This design was run with modified .lib files in place of the original ASAP7 PDK's. Gate delays, capacitances and power were changed (see the excerpt below), so these are not the results of the original ASAP7. The PDK's .lef, .gds and wire RC files are unchanged.

[config.mk]
export PLATFORM = asap7
export DESIGN_NAME = mem_wb_pipe_regs_flat
export DESIGN_NICKNAME = d
export VERILOG_FILES = /design/src/rtl/mem_wb_pipe_regs_if.sv /design/src/rtl/mem_wb_pipe_regs.sv /design/src/flat_wrapper.sv
export SDC_FILE = /design/constraint.sdc
export NUM_CORES = 1
export LEC_CHECK = 0
export BC_NLDM_LIB_FILES = /design/modified/asap7sc7p5t_AO_RVT_FF_nldm_211120.lib /design/modified/asap7sc7p5t_INVBUF_RVT_FF_nldm_220122.lib /design/modified/asap7sc7p5t_OA_RVT_FF_nldm_211120.lib /design/modified/asap7sc7p5t_SIMPLE_RVT_FF_nldm_211120.lib /design/modified/asap7sc7p5t_SEQ_RVT_FF_nldm_220123.lib
export BUFFER_PORTS_ARGS = -buffer_cell BUFx2_ASAP7_75t_R
export CORE_ASPECT_RATIO = 1.4
export CORE_MARGIN = 1
export CORE_UTILIZATION = 49
export CORNER = BC
export DETAILED_ROUTE_END_ITERATION = 8
export MAX_ROUTING_LAYER = M5
export PLACE_DENSITY = 0.79
export SYNTH_ARGS = -nofsm -noshare
export SYNTH_HDL_FRONTEND = slang
export SYNTH_SLANG_ARGS = --single-unit
[constraint.sdc]
# times in ps, capacitances in fF
create_clock -name clk -period 190 [get_ports clk]
set_clock_uncertainty 10 [all_clocks]
set_input_delay 38 -clock clk [delete_from_list [all_inputs] [get_ports clk]]
set_output_delay 38 -clock clk [all_outputs]
set_load 10 [all_outputs]
[src/rtl/mem_wb_pipe_regs_if.sv]
// Data-memory port bundle between the MEM stage (master) and the data memory (slave).
interface mem_wb_pipe_regs_if #(
  parameter int XLEN = 32
);
  logic [XLEN-1:0] dmem_addr;
  logic [XLEN-1:0] dmem_wdata;
  logic [3:0]      dmem_be;
  logic            dmem_re;
  logic            dmem_we;
  logic [XLEN-1:0] dmem_rdata;
  logic            dmem_ready;

  modport master (
    output dmem_addr, dmem_wdata, dmem_be, dmem_re, dmem_we,
    input  dmem_rdata, dmem_ready
  );

  modport slave (
    input  dmem_addr, dmem_wdata, dmem_be, dmem_re, dmem_we,
    output dmem_rdata, dmem_ready
  );
endinterface

[src/rtl/mem_wb_pipe_regs.sv]
// EX/MEM and MEM/WB pipeline registers: data-memory access, load extraction,
// store lane steering, write-back select and retired-instruction counting.
module mem_wb_pipe_regs #(
  parameter int XLEN      = 32,
  parameter int INSTRET_W = 32
) (
  input  logic                 clk,
  input  logic                 rst,
  input  logic                 ex_valid,
  input  logic                 flush_ex,
  input  logic [4:0]           ex_rd,
  input  logic                 ex_reg_write,
  input  logic                 ex_mem_read,
  input  logic                 ex_mem_write,
  input  logic [2:0]           ex_funct3,
  input  logic [1:0]           ex_wb_sel,
  input  logic [XLEN-1:0]      ex_alu_result,
  input  logic [XLEN-1:0]      ex_store_data,
  input  logic [XLEN-1:0]      ex_pc,
  mem_wb_pipe_regs_if.master   dmem,
  output logic                 mem_stall,
  output logic [4:0]           EX_MEM_Rd,
  output logic                 EX_MEM_RegWrite,
  output logic                 EX_MEM_MemRead,
  output logic [XLEN-1:0]      EX_MEM_alu_result,
  output logic [4:0]           MEM_WB_Rd,
  output logic                 MEM_WB_RegWrite,
  output logic [XLEN-1:0]      MEM_WB_wdata,
  output logic [INSTRET_W-1:0] instret
);

  function automatic logic [XLEN-1:0] load_extract(input logic [XLEN-1:0] word,
                                                   input logic [1:0]      ofs,
                                                   input logic [2:0]      f3);
    logic [7:0]  b;
    logic [15:0] h;
    b = word[{ofs, 3'b000} +: 8];
    h = word[{ofs[1], 4'b0000} +: 16];
    case (f3)
      3'b000:  load_extract = {{(XLEN-8){b[7]}}, b};
      3'b001:  load_extract = {{(XLEN-16){h[15]}}, h};
      3'b100:  load_extract = {{(XLEN-8){1'b0}}, b};
      3'b101:  load_extract = {{(XLEN-16){1'b0}}, h};
      default: load_extract = word;
    endcase
  endfunction

  function automatic logic [3:0] store_be(input logic [2:0] f3, input logic [1:0] ofs);
    case (f3[1:0])
      2'b00:   store_be = 4'b0001 << ofs;
      2'b01:   store_be = 4'b0011 << {ofs[1], 1'b0};
      default: store_be = 4'b1111;
    endcase
  endfunction

  function automatic logic [XLEN-1:0] store_lanes(input logic [2:0]      f3,
                                                  input logic [XLEN-1:0] sd);
    case (f3[1:0])
      2'b00:   store_lanes = {(XLEN/8){sd[7:0]}};
      2'b01:   store_lanes = {(XLEN/16){sd[15:0]}};
      default: store_lanes = sd;
    endcase
  endfunction

  logic            vld_p1_q, vld_p1_d;
  logic [4:0]      rd_p1_q, rd_p1_d;
  logic            rw_p1_q, rw_p1_d;
  logic            mr_p1_q, mr_p1_d;
  logic            mw_p1_q, mw_p1_d;
  logic [2:0]      f3_p1_q, f3_p1_d;
  logic [1:0]      wbsel_p1_q, wbsel_p1_d;
  logic [XLEN-1:0] alu_p1_q, alu_p1_d;
  logic [XLEN-1:0] sd_p1_q, sd_p1_d;
  logic [XLEN-1:0] pc_p1_q, pc_p1_d;

  logic            vld_p2_q, vld_p2_d;
  logic [4:0]      rd_p2_q, rd_p2_d;
  logic            rw_p2_q, rw_p2_d;
  logic [XLEN-1:0] wdata_p2_q, wdata_p2_d;

  logic [INSTRET_W-1:0] instret_q, instret_d;
  logic [XLEN-1:0]      wb_val;

  // MEM stage: memory port driven straight from the EX/MEM registers
  assign dmem.dmem_re    = vld_p1_q & mr_p1_q;
  assign dmem.dmem_we    = vld_p1_q & mw_p1_q;
  assign dmem.dmem_addr  = {alu_p1_q[XLEN-1:2], 2'b00};
  assign dmem.dmem_wdata = store_lanes(f3_p1_q, sd_p1_q);
  assign dmem.dmem_be    = dmem.dmem_we ? store_be(f3_p1_q, alu_p1_q[1:0]) : 4'b0000;
  assign mem_stall       = (dmem.dmem_re | dmem.dmem_we) & ~dmem.dmem_ready;

  always_comb begin
    case (wbsel_p1_q)
      2'b00:   wb_val = alu_p1_q;
      2'b01:   wb_val = load_extract(dmem.dmem_rdata, alu_p1_q[1:0], f3_p1_q);
      2'b10:   wb_val = pc_p1_q + XLEN'(4);
      default: wb_val = '0;
    endcase
  end

  always_comb begin
    vld_p1_d   = vld_p1_q;
    rd_p1_d    = rd_p1_q;
    rw_p1_d    = rw_p1_q;
    mr_p1_d    = mr_p1_q;
    mw_p1_d    = mw_p1_q;
    f3_p1_d    = f3_p1_q;
    wbsel_p1_d = wbsel_p1_q;
    alu_p1_d   = alu_p1_q;
    sd_p1_d    = sd_p1_q;
    pc_p1_d    = pc_p1_q;
    vld_p2_d   = 1'b0;
    rd_p2_d    = 5'd0;
    rw_p2_d    = 1'b0;
    wdata_p2_d = wdata_p2_q;
    instret_d  = instret_q;
    // A stalled MEM access freezes EX/MEM (flush included) and bubbles MEM/WB
    if (!mem_stall) begin
      f3_p1_d    = ex_funct3;
      wbsel_p1_d = ex_wb_sel;
      alu_p1_d   = ex_alu_result;
      sd_p1_d    = ex_store_data;
      pc_p1_d    = ex_pc;
      if (flush_ex || !ex_valid) begin
        vld_p1_d = 1'b0;
        rd_p1_d  = 5'd0;
        rw_p1_d  = 1'b0;
        mr_p1_d  = 1'b0;
        mw_p1_d  = 1'b0;
      end else begin
        vld_p1_d = 1'b1;
        rd_p1_d  = ex_rd;
        rw_p1_d  = ex_reg_write;
        mr_p1_d  = ex_mem_read;
        mw_p1_d  = ex_mem_write;
      end
      vld_p2_d   = vld_p1_q;
      rd_p2_d    = rd_p1_q;
      rw_p2_d    = rw_p1_q;
      wdata_p2_d = wb_val;
      instret_d  = instret_q + INSTRET_W'(vld_p1_q);
    end
  end

  always_ff @(posedge clk) begin
    if (rst) begin
      vld_p1_q   <= 1'b0;
      rd_p1_q    <= 5'd0;
      rw_p1_q    <= 1'b0;
      mr_p1_q    <= 1'b0;
      mw_p1_q    <= 1'b0;
      f3_p1_q    <= 3'd0;
      wbsel_p1_q <= 2'd0;
      alu_p1_q   <= '0;
      sd_p1_q    <= '0;
      pc_p1_q    <= '0;
      vld_p2_q   <= 1'b0;
      rd_p2_q    <= 5'd0;
      rw_p2_q    <= 1'b0;
      wdata_p2_q <= '0;
      instret_q  <= '0;
    end else begin
      vld_p1_q   <= vld_p1_d;
      rd_p1_q    <= rd_p1_d;
      rw_p1_q    <= rw_p1_d;
      mr_p1_q    <= mr_p1_d;
      mw_p1_q    <= mw_p1_d;
      f3_p1_q    <= f3_p1_d;
      wbsel_p1_q <= wbsel_p1_d;
      alu_p1_q   <= alu_p1_d;
      sd_p1_q    <= sd_p1_d;
      pc_p1_q    <= pc_p1_d;
      vld_p2_q   <= vld_p2_d;
      rd_p2_q    <= rd_p2_d;
      rw_p2_q    <= rw_p2_d;
      wdata_p2_q <= wdata_p2_d;
      instret_q  <= instret_d;
    end
  end

  // WB stage: qualified outputs seen by the forwarding and hazard units
  assign EX_MEM_Rd         = rd_p1_q;
  assign EX_MEM_RegWrite   = vld_p1_q & rw_p1_q & (rd_p1_q != 5'd0);
  assign EX_MEM_MemRead    = vld_p1_q & mr_p1_q;
  assign EX_MEM_alu_result = alu_p1_q;
  assign MEM_WB_Rd         = rd_p2_q;
  assign MEM_WB_RegWrite   = vld_p2_q & rw_p2_q & (rd_p2_q != 5'd0);
  assign MEM_WB_wdata      = wdata_p2_q;
  assign instret           = instret_q;

endmodule

[src/flat_wrapper.sv]
// flat-port wrapper written by rule: the top's interface ports become plain ports
module mem_wb_pipe_regs_flat 
#(
  parameter int XLEN      = 32,
  parameter int INSTRET_W = 32
)
  (clk, rst, ex_valid, flush_ex, ex_rd, ex_reg_write, ex_mem_read, ex_mem_write, ex_funct3, ex_wb_sel, ex_alu_result, ex_store_data, ex_pc, mem_stall, EX_MEM_Rd, EX_MEM_RegWrite, EX_MEM_MemRead, EX_MEM_alu_result, MEM_WB_Rd, MEM_WB_RegWrite, MEM_WB_wdata, instret, dmem_dmem_addr, dmem_dmem_wdata, dmem_dmem_be, dmem_dmem_re, dmem_dmem_we, dmem_dmem_rdata, dmem_dmem_ready);
  mem_wb_pipe_regs_if #(.XLEN(XLEN)) dmem_i ();
  input  logic clk;
  input  logic rst;
  input  logic ex_valid;
  input  logic flush_ex;
  input  logic [4:0] ex_rd;
  input  logic ex_reg_write;
  input  logic ex_mem_read;
  input  logic ex_mem_write;
  input  logic [2:0] ex_funct3;
  input  logic [1:0] ex_wb_sel;
  input  logic [XLEN-1:0] ex_alu_result;
  input  logic [XLEN-1:0] ex_store_data;
  input  logic [XLEN-1:0] ex_pc;
  output logic mem_stall;
  output logic [4:0] EX_MEM_Rd;
  output logic EX_MEM_RegWrite;
  output logic EX_MEM_MemRead;
  output logic [XLEN-1:0] EX_MEM_alu_result;
  output logic [4:0] MEM_WB_Rd;
  output logic MEM_WB_RegWrite;
  output logic [XLEN-1:0] MEM_WB_wdata;
  output logic [INSTRET_W-1:0] instret;
  output wire logic [$bits(dmem_i.dmem_addr)-1:0] dmem_dmem_addr;
  output wire logic [$bits(dmem_i.dmem_wdata)-1:0] dmem_dmem_wdata;
  output wire logic [$bits(dmem_i.dmem_be)-1:0] dmem_dmem_be;
  output wire logic [$bits(dmem_i.dmem_re)-1:0] dmem_dmem_re;
  output wire logic [$bits(dmem_i.dmem_we)-1:0] dmem_dmem_we;
  input wire logic [$bits(dmem_i.dmem_rdata)-1:0] dmem_dmem_rdata;
  input wire logic [$bits(dmem_i.dmem_ready)-1:0] dmem_dmem_ready;
  assign dmem_dmem_addr = dmem_i.dmem_addr;
  assign dmem_dmem_wdata = dmem_i.dmem_wdata;
  assign dmem_dmem_be = dmem_i.dmem_be;
  assign dmem_dmem_re = dmem_i.dmem_re;
  assign dmem_dmem_we = dmem_i.dmem_we;
  assign dmem_i.dmem_rdata = dmem_dmem_rdata;
  assign dmem_i.dmem_ready = dmem_dmem_ready;
  mem_wb_pipe_regs #(.XLEN(XLEN), .INSTRET_W(INSTRET_W)) u_core (.clk(clk), .rst(rst), .ex_valid(ex_valid), .flush_ex(flush_ex), .ex_rd(ex_rd), .ex_reg_write(ex_reg_write), .ex_mem_read(ex_mem_read), .ex_mem_write(ex_mem_write), .ex_funct3(ex_funct3), .ex_wb_sel(ex_wb_sel), .ex_alu_result(ex_alu_result), .ex_store_data(ex_store_data), .ex_pc(ex_pc), .dmem(dmem_i), .mem_stall(mem_stall), .EX_MEM_Rd(EX_MEM_Rd), .EX_MEM_RegWrite(EX_MEM_RegWrite), .EX_MEM_MemRead(EX_MEM_MemRead), .EX_MEM_alu_result(EX_MEM_alu_result), .MEM_WB_Rd(MEM_WB_Rd), .MEM_WB_RegWrite(MEM_WB_RegWrite), .MEM_WB_wdata(MEM_WB_wdata), .instret(instret));
endmodule
[asap7_excerpts/config.mk]
# Some lines of asap7/config.mk
# A value set with ?= is a default, which the design's own settings replace.
export DONT_USE_CELLS          = *x1p*_ASAP7* *xp*_ASAP7*
export DONT_USE_CELLS          += SDF* ICG*
export PLACE_DENSITY ?= 0.60
export MIN_ROUTING_LAYER       ?= M2
export MIN_CLK_ROUTING_LAYER   ?= M4
export MAX_ROUTING_LAYER       ?= M7
[asap7_excerpts/tech.lef]
# Some lines of asap7/lef/asap7_tech_1x_201209.lef
LAYER M1
  TYPE ROUTING ;
  DIRECTION VERTICAL ;
  PITCH 0.036 ;
  WIDTH 0.018 ;
END M1
LAYER M2
  TYPE ROUTING ;
  DIRECTION HORIZONTAL ;
  WIDTH 0.018 ;
  PITCH 0.045 0.036 ;
END M2
LAYER M3
  TYPE ROUTING ;
  DIRECTION VERTICAL ;
  PITCH 0.036 ;
  WIDTH 0.018 ;
END M3
LAYER M4
  TYPE ROUTING ;
  DIRECTION HORIZONTAL ;
  PITCH 0.048 ;
  WIDTH 0.024 ;
END M4
LAYER M5
  TYPE ROUTING ;
  DIRECTION VERTICAL ;
  PITCH 0.048 ;
  WIDTH 0.024 ;
END M5
LAYER M6
  TYPE ROUTING ;
  DIRECTION HORIZONTAL ;
  PITCH 0.064 ;
  WIDTH 0.032 ;
END M6
LAYER M7
  TYPE ROUTING ;
  DIRECTION VERTICAL ;
  PITCH 0.064 ;
  WIDTH 0.032 ;
  TYPE ROUTING ;
  DIRECTION VERTICAL ;
END M7
# Some lines of asap7/lef/asap7sc7p5t_28_R_1x_220121a.lef
SITE asap7sc7p5t
  CLASS CORE ;
  SIZE 0.054 BY 0.270 ;
END asap7sc7p5t
[asap7_excerpts/setRC.tcl]
# Some lines of asap7/setRC.tcl
# kohm/um and fF/um, for estimates until the routed wires are extracted.
set_layer_rc -layer M2 -resistance 4.62311E-02 -capacitance 1.84542E-01
set_layer_rc -layer M3 -resistance 3.63251E-02 -capacitance 1.53955E-01
set_layer_rc -layer M4 -resistance 2.03083E-02 -capacitance 1.89434E-01
set_layer_rc -layer M5 -resistance 1.93005E-02 -capacitance 1.71593E-01
set_layer_rc -layer M6 -resistance 1.18619E-02 -capacitance 1.76146E-01
set_layer_rc -layer M7 -resistance 1.25311E-02 -capacitance 1.47030E-01
set_wire_rc -signal -resistance 3.23151E-02 -capacitance 1.73323E-01
set_wire_rc -clock -resistance 5.13971E-02 -capacitance 1.44549E-01
[asap7_excerpts/modified/cells.lib]
/* modified .lib (not the original values) */
/* An excerpt, not the whole library; the values are the modified ones that the flow read. It holds,
   for a selection of cell families, the type with the most total area after synthesis of run 1.
   Some cells of the worst setup path after layout of run 1 are included. Some of that path's arcs
   have their delay table, with only the index points near the path's slews and loads. Where several
   tables fit an arc's edges, the slowest sets its delay; tables that set no delay on this path are
   left out. The other tables are samples, cut to their first index points. Units and nominal
   conditions, the same in each file, are given once. Other cells, attributes and tables are
   omitted. */
/* /design/modified/asap7sc7p5t_AO_RVT_FF_nldm_211120.lib (modified) */
library (asap7sc7p5t_AO_RVT_FF_nldm_211120) {
  delay_model : table_lookup;
  capacitive_load_unit (1,ff);
  leakage_power_unit : "1pW";
  time_unit : "1ps";
  voltage_unit : "1V";
  nom_voltage : 0.77;
  lu_table_template (delay_template_7x7_x1) {
    variable_1 : input_net_transition;
    variable_2 : total_output_net_capacitance;
  }
  cell (AO21x1_ASAP7_75t_R) {
    area : 0.08748;
    leakage_power () {
      value : 90.2166;
    }
    pin (Y) {
      direction : output;
      function : "(A1 * A2) + (B)";
      timing () {
        related_pin : "B";
        timing_sense : positive_unate;
        timing_type : combinational;
        when : "(!A1 * A2)";
        cell_fall (delay_template_7x7_x1) {
          index_1 ("5, 10, 20");
          index_2 ("1.44, 2.88");
          values ( \
            "12.0182, 14.6729", \
            "12.7998, 15.4466", \
            "14.277, 16.9398" \
          );
        }
      }
    }
    pin (A1) {
      direction : input;
      capacitance : 0.694409;
      rise_capacitance : 0.694409;
      fall_capacitance : 0.684989;
    }
    pin (A2) {
      direction : input;
      capacitance : 0.710274;
      rise_capacitance : 0.710274;
      fall_capacitance : 0.710081;
    }
    pin (B) {
      direction : input;
      capacitance : 0.710599;
      rise_capacitance : 0.702036;
      fall_capacitance : 0.710599;
    }
  }
}
/* /design/modified/asap7sc7p5t_INVBUF_RVT_FF_nldm_220122.lib (modified) */
library (asap7sc7p5t_INVBUF_RVT_FF_nldm_211120) {
  lu_table_template (delay_template_7x7_x1) {
    variable_1 : input_net_transition;
    variable_2 : total_output_net_capacitance;
  }
  power_lut_template (power_template_7x7_x1) {
    variable_1 : input_transition_time;
    variable_2 : total_output_net_capacitance;
  }
  cell (BUFx2_ASAP7_75t_R) {
    area : 0.0729;
    leakage_power () {
      value : 74.8016;
    }
    pin (Y) {
      direction : output;
      function : "A";
      internal_power () {
        related_pin : "A";
        rise_power (power_template_7x7_x1) {
          index_1 ("5, 10, 20");
          index_2 ("1.44, 2.88, 5.76");
          values ( \
            "0.223054, 0.233233, 0.244037", \
            "0.216377, 0.225241, 0.235526", \
            "0.210709, 0.216901, 0.22241" \
          );
        }
      }
    }
    pin (A) {
      direction : input;
      capacitance : 0.652057;
      rise_capacitance : 0.652057;
      fall_capacitance : 0.651678;
    }
  }
  cell (BUFx6f_ASAP7_75t_R) {
    area : 0.1458;
    pin (Y) {
      direction : output;
      function : "A";
      timing () {
        related_pin : "A";
        timing_sense : positive_unate;
        timing_type : combinational;
        cell_rise (delay_template_7x7_x1) {
          index_1 ("20, 40");
          index_2 ("5.76, 11.52, 23.04");
          values ( \
            "17.1701, 20.1239, 25.6039", \
            "20.7264, 23.7543, 29.2323" \
          );
        }
      }
    }
    pin (A) {
      direction : input;
      capacitance : 1.50647;
      rise_capacitance : 1.50647;
      fall_capacitance : 1.50247;
    }
  }
  cell (INVx1_ASAP7_75t_R) {
    area : 0.04374;
    leakage_power () {
      value : 33.2685;
    }
    pin (Y) {
      direction : output;
      function : "!A";
      timing () {
        related_pin : "A";
        timing_sense : negative_unate;
        timing_type : combinational;
        cell_rise (delay_template_7x7_x1) {
          index_1 ("5, 10, 20");
          index_2 ("0.72, 1.44");
          values ( \
            "2.93439, 4.05016", \
            "3.76945, 5.00027", \
            "4.95121, 6.58612" \
          );
        }
      }
    }
    pin (A) {
      direction : input;
      capacitance : 0.74525;
      rise_capacitance : 0.745209;
      fall_capacitance : 0.74525;
    }
  }
}
/* /design/modified/asap7sc7p5t_OA_RVT_FF_nldm_211120.lib (modified) */
library (asap7sc7p5t_OA_RVT_FF_nldm_211120) {
  lu_table_template (delay_template_7x7_x1) {
    variable_1 : input_net_transition;
    variable_2 : total_output_net_capacitance;
  }
  power_lut_template (power_template_7x7_x1) {
    variable_1 : input_transition_time;
    variable_2 : total_output_net_capacitance;
  }
  cell (OA211x2_ASAP7_75t_R) {
    area : 0.11664;
    leakage_power () {
      value : 157.114;
    }
    pin (Y) {
      direction : output;
      function : "(A1 * B * C) + (A2 * B * C)";
      timing () {
        related_pin : "B";
        timing_sense : positive_unate;
        timing_type : combinational;
        when : "(A1 * A2 * C)";
        cell_fall (delay_template_7x7_x1) {
          index_1 ("10, 20");
          index_2 ("1.44, 2.88, 5.76");
          values ( \
            "17.1073, 18.919, 21.8066", \
            "19.0778, 20.892, 23.7808" \
          );
        }
      }
      internal_power () {
        related_pin : "C";
        when : "(!A1 * A2 * B)";
        rise_power (power_template_7x7_x1) {
          index_1 ("5, 10");
          index_2 ("1.44, 2.88, 5.76");
          values ( \
            "0.249127, 0.25564, 0.265664", \
            "0.246817, 0.253109, 0.26322" \
          );
        }
      }
    }
    pin (A1) {
      direction : input;
      capacitance : 0.568224;
      rise_capacitance : 0.563471;
      fall_capacitance : 0.568224;
    }
    pin (A2) {
      direction : input;
      capacitance : 0.59894;
      rise_capacitance : 0.59857;
      fall_capacitance : 0.59894;
    }
    pin (B) {
      direction : input;
      capacitance : 0.458868;
      rise_capacitance : 0.458868;
      fall_capacitance : 0.451806;
    }
    pin (C) {
      direction : input;
      capacitance : 0.469624;
      rise_capacitance : 0.469624;
      fall_capacitance : 0.461099;
    }
  }
}
/* /design/modified/asap7sc7p5t_SIMPLE_RVT_FF_nldm_211120.lib (modified) */
library (asap7sc7p5t_SIMPLE_RVT_FF_nldm_250407) {
  lu_table_template (delay_template_7x7) {
    variable_1 : input_net_transition;
    variable_2 : total_output_net_capacitance;
  }
  cell (AND2x2_ASAP7_75t_R) {
    area : 0.08748;
    cell_leakage_power : 83.1644;
    leakage_power () {
      value : 83.1644;
    }
    pin (Y) {
      direction : output;
      function : "(A * B)";
      timing () {
        related_pin : "A";
        timing_sense : positive_unate;
        timing_type : combinational;
        cell_rise (delay_template_7x7) {
          index_1 ("5, 10, 20");
          index_2 ("1.44, 2.88, 5.76");
          values ( \
            "12.3142, 14.4228, 18.0601", \
            "13.1362, 15.2427, 18.8752", \
            "14.6031, 16.7208, 20.364" \
          );
        }
      }
    }
    pin (A) {
      direction : input;
      capacitance : 0.548561;
      rise_capacitance : 0.548561;
      fall_capacitance : 0.537609;
    }
    pin (B) {
      direction : input;
      capacitance : 0.559701;
      rise_capacitance : 0.558855;
      fall_capacitance : 0.559701;
    }
  }
  cell (NAND2x1_ASAP7_75t_R) {
    area : 0.08748;
    cell_leakage_power : 78.1344;
    leakage_power () {
      value : 78.1344;
    }
    pin (Y) {
      direction : output;
      function : "(!A) + (!B)";
      timing () {
        related_pin : "A";
        timing_sense : negative_unate;
        timing_type : combinational;
        cell_fall (delay_template_7x7) {
          index_1 ("5, 10, 20");
          index_2 ("0.72, 1.44, 2.88");
          values ( \
            "5.4425, 6.88245, 9.69974", \
            "6.26565, 7.8643, 10.7194", \
            "7.32609, 9.17015, 12.4289" \
          );
        }
      }
    }
    pin (A) {
      direction : input;
      capacitance : 1.17609;
      rise_capacitance : 1.17609;
      fall_capacitance : 1.13939;
    }
    pin (B) {
      direction : input;
      capacitance : 1.1778;
      rise_capacitance : 1.17604;
      fall_capacitance : 1.1778;
    }
  }
  cell (NOR2x1_ASAP7_75t_R) {
    area : 0.08748;
    cell_leakage_power : 46.3316;
    leakage_power () {
      value : 46.3316;
    }
    pin (Y) {
      direction : output;
      function : "(!A * !B)";
      timing () {
        related_pin : "A";
        timing_sense : negative_unate;
        timing_type : combinational;
        cell_rise (delay_template_7x7) {
          index_1 ("5, 10, 20");
          index_2 ("0.72, 1.44");
          values ( \
            "5.97205, 7.63477", \
            "7.04476, 8.76055", \
            "8.42676, 10.4725" \
          );
        }
      }
    }
    pin (A) {
      direction : input;
      capacitance : 1.1657;
      rise_capacitance : 1.12644;
      fall_capacitance : 1.1657;
    }
    pin (B) {
      direction : input;
      capacitance : 1.18148;
      rise_capacitance : 1.18148;
      fall_capacitance : 1.17939;
    }
  }
  cell (OR2x2_ASAP7_75t_R) {
    area : 0.08748;
    cell_leakage_power : 96.1191;
    leakage_power () {
      value : 96.1191;
    }
    pin (Y) {
      direction : output;
      function : "(A) + (B)";
      timing () {
        related_pin : "A";
        timing_sense : positive_unate;
        timing_type : combinational;
        cell_rise (delay_template_7x7) {
          index_1 ("5, 10, 20");
          index_2 ("1.44, 2.88");
          values ( \
            "12.284, 14.3095", \
            "13.6262, 15.6465", \
            "16.1559, 18.1761" \
          );
        }
      }
    }
    pin (A) {
      direction : input;
      capacitance : 0.665978;
      rise_capacitance : 0.651353;
      fall_capacitance : 0.665978;
    }
    pin (B) {
      direction : input;
      capacitance : 0.663569;
      rise_capacitance : 0.663569;
      fall_capacitance : 0.662906;
    }
  }
  cell (TIELOx1_ASAP7_75t_R) {
    area : 0.04374;
    cell_leakage_power : 1.71502;
    leakage_power () {
      value : 1.71502;
    }
    pin (L) {
      direction : output;
      function : "0";
    }
  }
  cell (XNOR2x2_ASAP7_75t_R) {
    area : 0.16038;
    cell_leakage_power : 240.809;
    leakage_power () {
      value : 240.809;
    }
    pin (Y) {
      direction : output;
      function : "(A * B) + (!A * !B)";
      timing () {
        related_pin : "A";
        timing_sense : non_unate;
        timing_type : combinational;
        cell_rise (delay_template_7x7) {
          index_1 ("5, 10, 20");
          index_2 ("1.44, 2.88");
          values ( \
            "17.2103, 19.0922", \
            "18.1693, 20.0557", \
            "19.8477, 21.7317" \
          );
        }
      }
    }
    pin (A) {
      direction : input;
      capacitance : 1.19046;
      rise_capacitance : 1.18341;
      fall_capacitance : 1.19046;
    }
    pin (B) {
      direction : input;
      capacitance : 1.11577;
      rise_capacitance : 1.11577;
      fall_capacitance : 1.01004;
    }
  }
}
/* /design/modified/asap7sc7p5t_SEQ_RVT_FF_nldm_220123.lib (modified) */
library (asap7sc7p5t_SEQ_RVT_FF_nldm_220123) {
  lu_table_template (delay_template_7x7) {
    variable_1 : input_net_transition;
    variable_2 : total_output_net_capacitance;
  }
  power_lut_template (passive_power_template_7x1) {
    variable_1 : input_transition_time;
  }
  cell (DFFHQNx1_ASAP7_75t_R) {
    area : 0.2916;
    leakage_power () {
      value : 129.6;
    }
    pin (QN) {
      direction : output;
      function : "IQN";
    }
    pin (CLK) {
      direction : input;
      capacitance : 0.469809;
      rise_capacitance : 0.465704;
      fall_capacitance : 0.469809;
      internal_power () {
        when : "(!D * !QN)";
        fall_power (passive_power_template_7x1) {
          index_1 ("5, 10");
          values ( \
            "1.01461, 1.00642" \
          );
        }
      }
    }
    pin (D) {
      direction : input;
      capacitance : 0.559215;
      rise_capacitance : 0.559215;
      fall_capacitance : 0.55733;
    }
    ff (IQN,IQNN) {
      clocked_on : "CLK";
      next_state : "!D";
    }
  }
  cell (DFFHQNx2_ASAP7_75t_R) {
    area : 0.30618;
    pin (QN) {
      direction : output;
      function : "IQN";
      timing () {
        related_pin : "CLK";
        timing_sense : non_unate;
        timing_type : rising_edge;
        cell_rise (delay_template_7x7) {
          index_1 ("10, 20");
          index_2 ("5.76, 11.52, 23.04");
          values ( \
            "31.5926, 37.7396, 48.1073", \
            "33.1813, 39.3216, 49.6956" \
          );
        }
      }
    }
    pin (CLK) {
      direction : input;
      capacitance : 0.469763;
      rise_capacitance : 0.465673;
      fall_capacitance : 0.469763;
    }
    pin (D) {
      direction : input;
      capacitance : 0.559398;
      rise_capacitance : 0.559398;
      fall_capacitance : 0.557489;
    }
    ff (IQN,IQNN) {
      clocked_on : "CLK";
      next_state : "!D";
    }
  }
}
(results with the modified .lib)
-- Word level (Yosys, flattened, before mapping)
Index checks and enable logic that the tools add are counted.
- add/subtract/negate cells: 2
- $mul: 0
- divide/modulo/power cells: 0
- magnitude comparators: 0
- equality and inequality tests: 6
- shift-type cells: 4
- multiplexer cells: 10
- bitwise operators: 9
- reduce and logical (&&, ||, !) cells: 8
- operators with widths (cell ; number):
    $pmux 32 s4 ; 1
    $pmux 32 s3 ; 1
    $pmux 32 s2 ; 1
    $add 32x1->32 ; 1
    $add 32x3->32 const B ; 1
    $shiftx 32x6->16 ; 1
    $shiftx 32x6->8 ; 1
    $reduce_bool 5->1 ; 2
    $pmux 4 s2 ; 1
    $and 1x1->1 ; 7
    $eq 3x3->1 const B ; 2
    $mux 5 ; 1
    $eq 2x1->1 const B ; 2
    $logic_not 2->1 ; 2
    $mux 1 ; 4
    $mux 4 ; 1
    $shl 1x2->4 const A ; 1
    $shl 2x2->4 const A ; 1
    $eq 3x1->1 const B ; 1
    $logic_not 3->1 ; 1
    $eq 2x2->1 const B ; 1
    $reduce_or 2->1 ; 1
    $logic_not 1->1 ; 1
    $logic_or 1x1->1 ; 1
    other kinds (2) ; 2
- flip-flop bits (word level): 181
- latch bits: 0
- bits in writable memories: 0
- bits in read-only memories: 0
- bits of input ports: 146
- output and inout bits: 180
- word-level logic and storage cells: 54
- memories kept: 0

-- Logic depth before layout (Yosys ltp)
Gate-level depths: netlist of run 1.
- word-level depth: 4
- mapped depth: 10
- mapped depth without buffers: 7

-- Least setup slack after synthesis of run 1
No wires, ideal clock.
- kind: input to register
- start: in dmem_dmem_ready
- end: reg u_core.instret_q[15], in the netlist u_core.instret[15]
- library setup time: 9.2 ps
- data arrival time: 196.8 ps
- required time: 170.8 ps
- path slack: -26.0 ps
- stages: 10
- path buffers: 3
- path through: AO21x1 -> OR2x2 -> BUFx6f -> INVx3 -> OR5x1 -> BUFx6f -> BUFx12f -> OR4x1 -> XNOR2x1 -> AND2x4
- word-level cells in the longest chain between the ends: 2
- ends and longest elaborated chain (element ; line ; RTL):
    from (decl) ; flat_wrapper.sv:37 ; input wire logic [$bits(dmem_i.dmem_ready)-1:0] dmem_dmem_ready;
    $not 1->1 ; mem_wb_pipe_regs.sv:90 ; assign mem_stall = (dmem.dmem_re | dmem.dmem_we) & ~dmem.dmem_ready;
    $and 1x1->1 ; mem_wb_pipe_regs.sv:90 ;
    to (signal assigned) ; mem_wb_pipe_regs.sv:177 ; instret_q <= instret_d;
    to (decl) ; mem_wb_pipe_regs.sv:81 ; logic [INSTRET_W-1:0] instret_q, instret_d;
Every way passes these cells.
A chain may end at the register's enable or synchronous reset.

-- Worst setup path in the final report of run 1
- start: reg u_core.f3_p1_q[0]
- end: out dmem_dmem_wdata[27]
- word-level cells in the longest chain between the ends: 2
- elaborated cells between the ends (all ways): 3
- classes of those cells: eq/ne (1); mux (1); reduce/logical (1)
- ends and longest elaborated chain (element ; line ; RTL):
    from (decl) ; mem_wb_pipe_regs.sv:70 ; logic [2:0] f3_p1_q, f3_p1_d;
    from (signal assigned) ; mem_wb_pipe_regs.sv:168 ; f3_p1_q <= f3_p1_d;
    $eq 2x1->1 or $logic_not 2->1 (tied branches) ; mem_wb_pipe_regs.sv:58 ; case (f3[1:0])
    $pmux 32 s2 (*) ; mem_wb_pipe_regs.sv:58 ;
    to (decl) ; flat_wrapper.sv:32 ; output wire logic [$bits(dmem_i.dmem_wdata)-1:0] dmem_dmem_wdata;
Every way passes the cells marked *; elsewhere a longest branch is shown, timed or not.

-- The excerpt's cells in the synthesized netlist of run 1
- cells by type (cell ; number ; area of all instances (um^2)):
    DFFHQNx1 ; 181 ; 52.780
    OA211x2 ; 146 ; 17.029
    BUFx2 ; 128 ; 9.331
    OR2x2 ; 96 ; 8.398
    INVx1 ; 171 ; 7.480
    NAND2x1 ; 66 ; 5.774
    AO21x1 ; 58 ; 5.074
    AND2x2 ; 46 ; 4.024
    XNOR2x2 ; 15 ; 2.406
    NOR2x1 ; 21 ; 1.837
    BUFx6f ; 3 ; 0.437
    TIELOx1 ; 1 ; 0.044
    other types (26) ; 297 ; 36.523
    all cells ; 1229 ; 151.136

-- Cell delays on the worst setup path of the routed design of run 1
Loads are pin plus wire capacitance. Wire resistance can move a delay away from a plain table lookup.
- kind: register to output
- clock arrival at the launching flip-flop: 71.1 ps
- arcs (cell ; timing arc ; edges ; wire delay to the input (ps) ; input transition (ps) ; fanout ; output load (fF) ; arc delay (ps)):
    DFFHQNx2 ; CLK -> QN ; rise -> rise ; 0.0 ; 14.0 ; 6 ; 7.97 ; 34.3
    BUFx6f ; A -> Y ; rise -> rise ; 0.7 ; 23.0 ; 6 ; 8.46 ; 17.9
    NAND2x1 ; A -> Y ; rise -> fall ; 3.0 ; 16.3 ; 1 ; 0.92 ; 7.4
    OA211x2 ; B -> Y ; fall -> fall ; 0.1 ; 10.5 ; 1 ; 2.55 ; 18.4
    AO21x1 ; B -> Y ; fall -> fall ; 0.5 ; 9.2 ; 1 ; 2.25 ; 14.0
    BUFx6f ; A -> Y ; fall -> fall ; 0.4 ; 11.0 ; 1 ; 10.31 ; 17.1
- data arrival time: 185.9 ps
- required time: 142.0 ps
- path slack: -43.9 ps

(results with the modified .lib)
==> results of run 1 <==
registers in the layout (all words and copies together), names as in the netlist, 2 cells and up:
name	flops
u_core.EX_MEM_Rd	5
u_core.EX_MEM_alu_result	32
u_core.MEM_WB_Rd	5
u_core.MEM_WB_wdata	32
u_core.f3_p1_q	3
u_core.instret	32
u_core.pc_p1_q	32
u_core.sd_p1_q	32
u_core.wbsel_p1_q	2
critical path: cells and delay by family, from the launching register on:
family / cells / cell delay, ps
compound gates: 2 / 32
simple gates: 1 / 7
flops: 1 / 34
buf+inv: 2 / 35
how the worst max path moves through the flow:
stage	startpoint	depth (start not counted)	to
floorplan	dmem_dmem_ready	10	u_core.instret[15]
global placement	dmem_dmem_ready	9	u_core.instret[12]
detailed placement	dmem_dmem_ready	9	u_core.instret[12]
CTS	u_core.f3_p1_q[1]	4	dmem_dmem_wdata[13]
global route	u_core.f3_p1_q[0]	5	dmem_dmem_wdata[27]
finish	u_core.f3_p1_q[0]	5	dmem_dmem_wdata[27]
per-stage QoR:
stage	TNS (ps)	utilization	setup slack [ps]	hold WS, ps	area [µm²]
finish	-1401	0.701	-43.9	3.20	213
global route	-1548	0.701	-49.2	0.361	213
CTS	-1130	0.689	-40.4	0.373	209
detailed placement	-731	0.578	-21.7	15.9	175
global placement	-684	0.578	-21.4	15.5	175
floorplan	-191	-	-17.2	14.5	151
Yosys cell counts, types with 2 or more instances:
cell / instances
AND2x4: 2
AO21x1: 58
AND3x1: 24
AO31x2: 3
XOR2x2: 3
AO221x1: 13
OR3x1: 41
OR4x1: 26
NOR2x1: 21
OA31x2: 21
BUFx2: 128
XNOR2x2: 15
AO22x1: 27
AND4x1: 3
AOI221x1: 8
XNOR2x1: 4
AOI211x1: 6
AND2x2: 46
DFFHQNx1: 181
AND5x1: 3
BUFx3: 3
OA211x2: 146
AOI21x1: 11
NOR3x1: 4
OA21x2: 53
INVx1: 171
BUFx6f: 3
AO32x1: 2
NAND2x1: 66
OR2x2: 96
OR5x1: 8
OAI21x1: 27
logic make-up (layout without fill, tap and decap cells):
| logic type | count (synthesis) | in the layout | share of synthesized area |
|---|---|---|---|
| AO/OA/AOI/OAI | 376 | 376 | 0.303 |
| other | 1 | 2 | 0.000289 |
| buffers and inverters | 308 | 940 | 0.119 |
| flip-flops | 181 | 181 | 0.349 |
| XOR/XNOR | 22 | 22 | 0.0237 |
| AND/OR/NAND/NOR | 341 | 342 | 0.205 |
metal layers:
layer,vias to the layer above,part of all wire,global-route usage
M7,-,0,-
M6,0,0,-
M5,0,0.044,0.0449
M4,192,0.12,0.0520
M3,1169,0.51,0.315
M2,7631,0.32,0.297
M1,5414,-,-
power groups by stage:
stage	clock [W]	combinational, W	sequential [W]
global route	0.00124	0.00118	0.00214
CTS	0.00119	0.00111	0.00213
global placement	0	0.000910	0.00219
detailed placement	0	0.000913	0.00219
finish	0.00119	0.00115	0.00214
floorplan	0	0.000725	0.00219
what timing repair did:
item,in CTS,in global routing
resized for setup,142,58
setup buffers,19,15
hold endpoints to repair,142,7
hold buffers,301,7
gates cloned,5,4
pin swaps,17,26
setup endpoints to repair,42,150
area by class of cell:
type / count / area (µm²) / area share
clock buffers: 17 / 3.37 / 0.0158
inverters: 172 / 7.65 / 0.0360
multi-input cells: 740 / 81.4 / 0.382
well taps: 152 / 4.43 / 0.0208
tie cells: 2 / 0.0875 / 0.000411
flip-flops and latches: 181 / 52.8 / 0.248
repair buffers: 736 / 60.9 / 0.286
clock inverters: 15 / 2.26 / 0.0106
==> run_results.csv, run 1 <==
group,metric,value,unit
logic_synthesis,synth.top_cells.by_area,"DFFHQNx1 (35%), OA211x2 (11%), BUFx2 (6.2%)",
logic_synthesis,yosysSeqAreaShare,0.349,
logic_synthesis,ys.flop_type,"DFFHQNx1",
power,pwr-share-seq,0.477,
finish,num-fill-cells,1280,
worst_setup_path,worst_setup_path_start_kind,"flop",
floorplan,die_h,22.8,µm
cts,cts_sinks,181,
routing,wl_m4,594,µm
run,cap_violations,0,
finish,final_common_cell,"BUFx2",
worst_setup_path,worstPathArrival,186,ps
logic_synthesis,syn_avg_cell_area,0.123,µm²
outcome,violations,"negative setup slack",
timing,finalCritPeriodShare,1.23,
routing,num_vias,14400,
finish,layout_common_cells,"BUFx2 (581), DFFHQNx1 (177), INVx1 (168)",
place,gp_congestion,0.639,
routing,drt_iter0_drc,275,
outcome,run_status,"complete, but fails checks",
global_route,grt_util_all_layers,0.190,
routing,first_pass_iters,4,
worst_setup_path,critPathKind,"flop to primary output",
power,combPwrFrac,0.257,
floorplan,initial_core_util,0.498,
power,powerDensity,21000,mW/mm²
routing,dr_wl_m3,2.49,mm
routing,drc_errors,0,
finish,layout-drive-gt1-share,0.633,
worst_setup_path,r2r_end,"u_core.MEM_WB_wdata[19]",
power,internal_power,0.00319,W
hold_path,hp-start,"rst",
worst_setup_path,timing.critical_path.mode_cell,"BUFx6f",
routing,wirelength,4.84,mm
logic_synthesis,synth_area_leader_cell,"DFFHQNx1",
timing,hold_violations,0,
hold_path,min_path_cells,4,
hold_path,min_path_type,"primary input to flop",
cts,clk_path_buf_depth,2,
global_route,grt_pass1_wl,7.10,mm
power,netSwitchingFraction,0.287,
timing,setup_viol,77,
worst_setup_path,endpoint_kind,"primary output",
cts,numCtsBuffers,17,
timing,fin_crit,234,ps
worst_setup_path,cpPeakStageDelay,34,ps
cts,clk_pin_slew_worst_paths,18,ps
worst_setup_path,crit_slowest_cell,"DFFHQNx2",
power,power,0.00448,W
floorplan,core_area,304,µm²
timing,slew_violations,0,
global_route,grt_max_degree,55,
worst_setup_path,rr_startpoint,"u_core.mw_p1_q",
place,post-place-cells,1634,
worst_setup_path,required,142,ps
finish,area_delta_synth_final,40.8,%
floorplan,dieWidth,16.8,µm
routing,wire_per_inst,2.40,µm
cts,htree_levels,4,
floorplan,die_area,384,µm²
power,p_sw,0.00128,W
place,dp_hpwl,3.16,mm
timing,maxSlewHeadroom,0.496,
cts,clk_latency,71,ps
global_route,grt_overflow,0,
cts,cts_tree,"done",
worst_setup_path,worstPathMaxFanout,6,
routing,viasPerCell,7.15,
finish,diodes,0,
cts,root_buffer,"BUFx4",
power,ir_drop,8.19,mV
timing,clock.fmax,4.28,GHz
finish,nets,1996,
power,clockPowerShare,0.266,
worst_setup_path,path_cells,"BUFx6f > NAND2x1 > OA211x2 > AO21x1 > BUFx6f",
worst_setup_path,r2r_setup_slack,-13,ps
timing,tightest_slew,161,ps
power,power_leakage,141,nW
finish,stdcell_count,2015,
logic_synthesis,synth_top_area_share,0.349,
floorplan,rows,76,
floorplan,io_pins,326,
logic_synthesis,syn-cell-area,151,µm²
logic_synthesis,syn_inst,1229,
timing,fin_ws,-43.9,ps
routing,drtAntennaViolNets,0,
global_route,first_global_vias,13500,
logic_synthesis,async_flop_share,0,
hold_path,whs_endpoint,"u_core.instret[26]",
worst_setup_path,ff2ff_path_depth,6,
routing,m2_length,1.54,mm
logic_synthesis,synth-seq-cells,181,
logic_synthesis,yosys_warnings,1,
timing,rsz0062_at_grt,"true",
logic_synthesis,ys_types,38,
place,numPortBuffers,323,
No activity file was read; power rests on OpenSTA's default activity.
==> run 2, diff against run 1 <==
--- a/config.mk
+++ b/config.mk
@@ -9,11 +9,12 @@
 export BUFFER_PORTS_ARGS = -buffer_cell BUFx2_ASAP7_75t_R
 export CORE_ASPECT_RATIO = 1.4
 export CORE_MARGIN = 1
-export CORE_UTILIZATION = 49
+export CORE_UTILIZATION = 55
 export CORNER = BC
+export CTS_CLUSTER_SIZE = 14
 export DETAILED_ROUTE_END_ITERATION = 8
 export MAX_ROUTING_LAYER = M5
-export PLACE_DENSITY = 0.79
+export PLACE_DENSITY = 0.84
 export SYNTH_ARGS = -nofsm -noshare
 export SYNTH_HDL_FRONTEND = slang
 export SYNTH_SLANG_ARGS = --single-unit
==> constraint.sdc (replaced) <==
# times in ps, capacitances in fF
create_clock -name clk -period 270 [get_ports clk]
set_clock_uncertainty 10 [all_clocks]
set_input_delay 54 -clock clk [delete_from_list [all_inputs] [get_ports clk]]
set_output_delay 54 -clock clk [all_outputs]
set_load 10 [all_outputs]
(results with the modified .lib)
==> run 2 against run 1 <==
Compared with the run above:
- the flow now finishes without violations
- non-clock buffer count down 313
- die area shrank 9.8%
- combinational power is 43% lower
- hold slack got worse by 0.87 ps
- final cell count down 16%
- cell area fell by 15%
- count of clock-buffer cells in the layout rose by 3
- highest routed layer unchanged
- wire length shrank 18%
- worst setup slack improved by 53 ps
- via count is 13% lower
- power fell by 33%
- first-iteration DRC count decreased by 12%
==> run_results.csv, run 2 (synthesis gave the netlist of run 1 again) <==
group,metric,value,unit
finish,final_common_cell,"BUFx2",
cts,clk_latency,74,ps
floorplan,rows,72,
timing,slew_violations,0,
worst_setup_path,timing.critical_path.mode_cell,"NAND2x1",
routing,num_vias,12500,
worst_setup_path,required,206,ps
cts,numCtsBuffers,17,
power,powerDensity,16500,mW/mm²
place,dp_hpwl,2.95,mm
finish,num-fill-cells,1333,
routing,drtAntennaViolNets,0,
finish,regArea,52.8,µm²
routing,first_pass_iters,4,
power,power_leakage,116,nW
outcome,run_status,"finished, final reports clean",
place,place_ws,8.37,ps
worst_setup_path,crit_buf_inv,2,
cts,cts_sinks,181,
timing,setup_viol,0,
timing,maxSlewHeadroom,0.400,
hold_path,min_path_type,"primary input to flop",
power,pwr-share-seq,0.504,
worst_setup_path,worst_setup_path_start_kind,"flop",
place,gp_congestion,0.657,
finish,multi_input_area,80.4,µm²
power,clockPowerShare,0.277,
finish,diodes,0,
power,p_sw,0.000823,W
cts,clk_pin_slew_worst_paths,14,ps
routing,wirelength,3.99,mm
timing,fin_crit,261,ps
timing,tightest_slew,192,ps
floorplan,die_area,346,µm²
timing,hold_violations,0,
timing,rsz0062_at_grt,"false",
worst_setup_path,endpoint_kind,"primary output",
floorplan,dieWidth,16.0,µm
power,ir_drop,5.06,mV
timing,finalCritPeriodShare,0.965,
cts,htree_levels,4,
place,numPortBuffers,323,
timing,clock.fmax,3.84,GHz
global_route,first_global_vias,11400,
worst_setup_path,worstPathArrival,197,ps
global_route,grt_pass1_wl,5.89,mm
power,internal_power,0.00217,W
cts,clk_path_buf_depth,2,
floorplan,initial_core_util,0.558,
power,netSwitchingFraction,0.275,
floorplan,die_h,21.6,µm
finish,layout_common_cells,"BUFx2 (398), DFFHQNx1 (178), INVx1 (169)",
timing,fin_ws,9.43,ps
finish,area_delta_synth_final,20.1,%
worst_setup_path,crit_slowest_cell,"DFFHQNx2",
routing,drt_iter0_drc,243,
finish,nets,1682,
floorplan,io_pins,326,
worst_setup_path,cpPeakStageDelay,35,ps
worst_setup_path,crit_family,"buffers and inverters",
timing,tns,0,ps
worst_setup_path,worstPathMaxFanout,16,
finish,layout-drive-gt1-share,0.547,
cts,cts_tree,"done",
global_route,grt_overflow,0,
worst_setup_path,critPathKind,"flop to primary output",
routing,drc_errors,0,
cts,root_buffer,"BUFx4",
routing,wire_per_inst,2.35,µm
worst_setup_path,path_cells,"NAND2x1 > BUFx5 > NAND2x1 > OA21x2 > BUFx2",
global_route,grt_util_all_layers,0.174,
routing,viasPerCell,7.41,
run,cap_violations,0,
power,combPwrFrac,0.219,
global_route,grt_max_degree,98,
floorplan,core_area,271,µm²
-- run 2: changes by cell type in the layout (fill, tap and decap cells not counted), sizes merged --
cell,before,now
CKINVDC,4,0
BUF,753,443
OR3,42,41
INV,183,184
-- run 2: power by group through the flow --
stage | clock, W | sequential (W) | combinational, W
6_report | 0.000828 | 0.00151 | 0.000655
3_3_place_gp | 0 | 0.00155 | 0.000617
4_1_cts | 0.000830 | 0.00151 | 0.000635
3_5_place_dp | 0 | 0.00155 | 0.000620
5_1_grt | 0.000858 | 0.00151 | 0.000673
2_1_floorplan | 0 | 0.00154 | 0.000510
-- run 2: worst paths after layout --
check / from / to / slack (ps) / depth (start not counted)
hold / removal: ex_store_data[28] / u_core.sd_p1_q[28] / 2 / 3
setup / recovery: u_core.f3_p1_q[1] / dmem_dmem_wdata[8] / 9 / 5
hold reg to reg: u_core.EX_MEM_Rd[2] / u_core.MEM_WB_Rd[2] / 14 / 1
setup reg to reg: u_core.mr_p1_q / u_core.instret[24] / 39 / 7
-- run 2: layer usage --
metal  wire (µm)  GRT usage  vias to the layer above
M1             -          -                     4786
M2          1290      0.267                     6562
M3          1950      0.275                      999
M4           521     0.0621                      192
M5           227     0.0508                        0
M6             0          -                        0
M7             0          -                        -
-- run 2: repair_timing --
item,4_1_cts,5_1_grt
pin swaps,0,0
gates resized for setup,5,5
hold buffers,39,37
setup buffers,0,7
hold endpoints to repair,38,39
setup endpoints to repair,20,13
-- run 2: metrics by stage --
stage | instances | instance area, µm² | hold WS [ps] | util | power [W]
floorplan | 1230 | 151 | 14.5 | - | 0.00205
finish | 1693 | 181 | 2.32 | 0.670 | 0.00299
global placement | 1578 | 170 | 15.4 | 0.629 | 0.00217
detailed placement | 1578 | 170 | 15.6 | 0.629 | 0.00217
CTS | 1649 | 178 | 0.680 | 0.658 | 0.00298
global route | 1693 | 181 | -0.0120 | 0.670 | 0.00304
-- run 2: tightest hold or removal path, stage by stage --
cell and delay, ps:
BUFx2 10, OR2x2 11, OA211x2 10
-- run 2: layout make-up --
cell class                      instances  share of cell area
Timing Repair Buffer                  423               0.174
Inverter                              172              0.0419
Tap cell                              144              0.0231
Sequential cell                       181               0.291
Clock buffer                           20              0.0209
Clock inverter                         12             0.00570
Tie cell                                2            0.000482
Multi-Input combinational cell        739               0.443
==> run 3, diff against run 2 <==
==> constraint.sdc (replaced) <==
# times in ps, capacitances in fF
create_clock -name clk -period 270 [get_ports clk]
set_clock_uncertainty 10 [all_clocks]
set_input_delay 0 -clock clk [delete_from_list [all_inputs] [get_ports clk]]
set_output_delay 0 -clock clk [all_outputs]
set_load 10 [all_outputs]
(results with the modified .lib)
==> run 3 against run 2 <==
Compared with the run above:
- the flow now finishes with violations (negative hold slack, negative setup slack)
- largest power group unchanged
- via count increased by 33%
- clock power increased by 0.5%
- wire length is 41% higher
- largest cell class unchanged
- count of clock-buffer cells in the layout is the same
- critical path type unchanged
- hold slack lost 2.4 ps
- global-route usage increased by 2.5 points
- critical endpoint is now mem_stall
- power is 7.9% higher
- sequential power is essentially flat
- combinational power is 35% higher
- sequential cell count stayed put
- die area unchanged
- cell area grew 25%
==> run_results.csv, run 3 (synthesis gave the netlist of run 1 again) <==
group,metric,value,unit
outcome,run_status,"complete, but fails checks",
outcome,violations,"negative hold slack, negative setup slack",
cts,htree_levels,4,
routing,wire_per_inst,2.43,µm
worst_setup_path,critPathKind,"flop to primary output",
finish,stdcell_count,2316,
timing,finalCritPeriodShare,1.01,
global_route,grt_max_degree,98,
place,post-place-cells,1575,
power,clockPowerShare,0.258,
power,netSwitchingFraction,0.286,
finish,layout_common_cells,"BUFx2 (1034), DFFHQNx1 (181), INVx1 (170)",
run,cap_violations,0,
timing,fin_ws,-3.28,ps
power,ir_drop,5.45,mV
floorplan,initial_core_util,0.558,
power,p_sw,0.000924,W
cts,clk_pin_slew_worst_paths,15,ps
power,powerDensity,14300,mW/mm²
global_route,grt_pass1_wl,6.76,mm
global_route,grt_overflow,0,
cts,cts_sinks,181,
place,numPortBuffers,323,
timing,tightest_slew,256,ps
cts,numCtsBuffers,17,
power,power,0.00323,W
worst_setup_path,worstPathMaxFanout,78,
floorplan,core_area,271,µm²
power,combPwrFrac,0.274,
power,power_leakage,140,nW
floorplan,dieWidth,16.0,µm
routing,drtAntennaViolNets,0,
worst_setup_path,worstPathArrival,263,ps
finish,num-fill-cells,929,
worst_setup_path,worst_setup_path_start_kind,"flop",
timing,setup_viol,1,
cts,clk_latency,69,ps
floorplan,die_h,21.6,µm
power,pwr-share-seq,0.469,
finish,diodes,0,
routing,wirelength,5.63,mm
floorplan,die_area,346,µm²
routing,drc_errors,0,
timing,hold_violations,1,
finish,final_common_cell,"BUFx2",
routing,drt_iter0_drc,353,
timing,fin_crit,273,ps
finish,layout-drive-gt1-share,0.675,
finish,area_delta_synth_final,49.9,%
finish,multi_input_area,80.4,µm²
timing,maxSlewHeadroom,0.199,
power,internal_power,0.00231,W
finish,nets,2305,
timing,slew_violations,0,
finish,stdcell_area,227,µm²
cts,root_buffer,"BUFx4",
hold_path,min_path_type,"primary input to flop",
cts,cts_tree,"done",
floorplan,rows,72,
timing,clock.fmax,3.66,GHz
cts,clk_path_buf_depth,2,
floorplan,io_pins,326,
place,placed_area,170,µm²
place,dp_hpwl,2.92,mm
routing,first_pass_iters,4,
finish,regArea,52.8,µm²
place,gp_congestion,0.660,
global_route,grt_util_all_layers,0.199,
global_route,first_global_vias,13100,
worst_setup_path,endpoint_kind,"primary output",
routing,viasPerCell,7.22,
cts,cts_setup_buffers,0,
place,place_ws,51.8,ps
timing,hold_slack,-0.0994,ps
worst_setup_path,required,260,ps
routing,num_vias,16700,
[run 3: worst paths after layout]
path	slack, ps	to	from	depth (start not counted)
max	-3	mem_stall	u_core.mr_p1_q	5
min	-0.1	u_core.EX_MEM_alu_result[14]	ex_alu_result[14]	7
min reg2reg	14	u_core.MEM_WB_Rd[4]	u_core.EX_MEM_Rd[4]	1
max reg2reg	18	u_core.sd_p1_q[3]	u_core.mr_p1_q	8
[run 3: through the flow]
stage | util | TNS (ps)
3_3_place_gp | 0.627 | 0
3_5_place_dp | 0.627 | 0
6_report | 0.837 | -3.28
5_1_grt | 0.837 | -1.40
4_1_cts | 0.732 | 0
2_1_floorplan | - | 0
[run 3: repair_timing]
item | in CTS | in global routing
resized for setup | 0 | 1
hold endpoints to repair | 165 | 167
setup endpoints to repair | 0 | 1
hold buffers | 322 | 387
[run 3: per-layer routing]
metal	vias to the layer above	global-route usage	wire length [µm]
M3	1770	0.329	3020
M2	8617	0.300	1570
M4	314	0.0589	731
M1	6031	-	-
M6	0	-	0
M7	-	-	0
M5	0	0.0568	313
[run 3: critical path, stage by stage, from the launching register on]
cell and delay, ps:
DFFHQNx1 28, AO21x1 16, OR2x2 19, INVx3 8
BUFx4 52, BUFx2 44
[run 3: power groups by stage]
stage	registers [W]	clock network [W]	logic (W)
6_report	0.00151	0.000832	0.000885
3_3_place_gp	0.00155	0	0.000615
5_1_grt	0.00151	0.000851	0.000901
4_1_cts	0.00151	0.000818	0.000723
3_5_place_dp	0.00155	0	0.000618
2_1_floorplan	0.00154	0	0.000510
[run 3: final cells by class]
class                      instances  area share
clock buffer                      20      0.0163
clock inverter                    12     0.00547
inverter                         172      0.0334
multi-input combinational        739       0.355
sequential                       181       0.233
tap                              144      0.0185
tie                                2    0.000386
timing repair buffer            1046       0.338
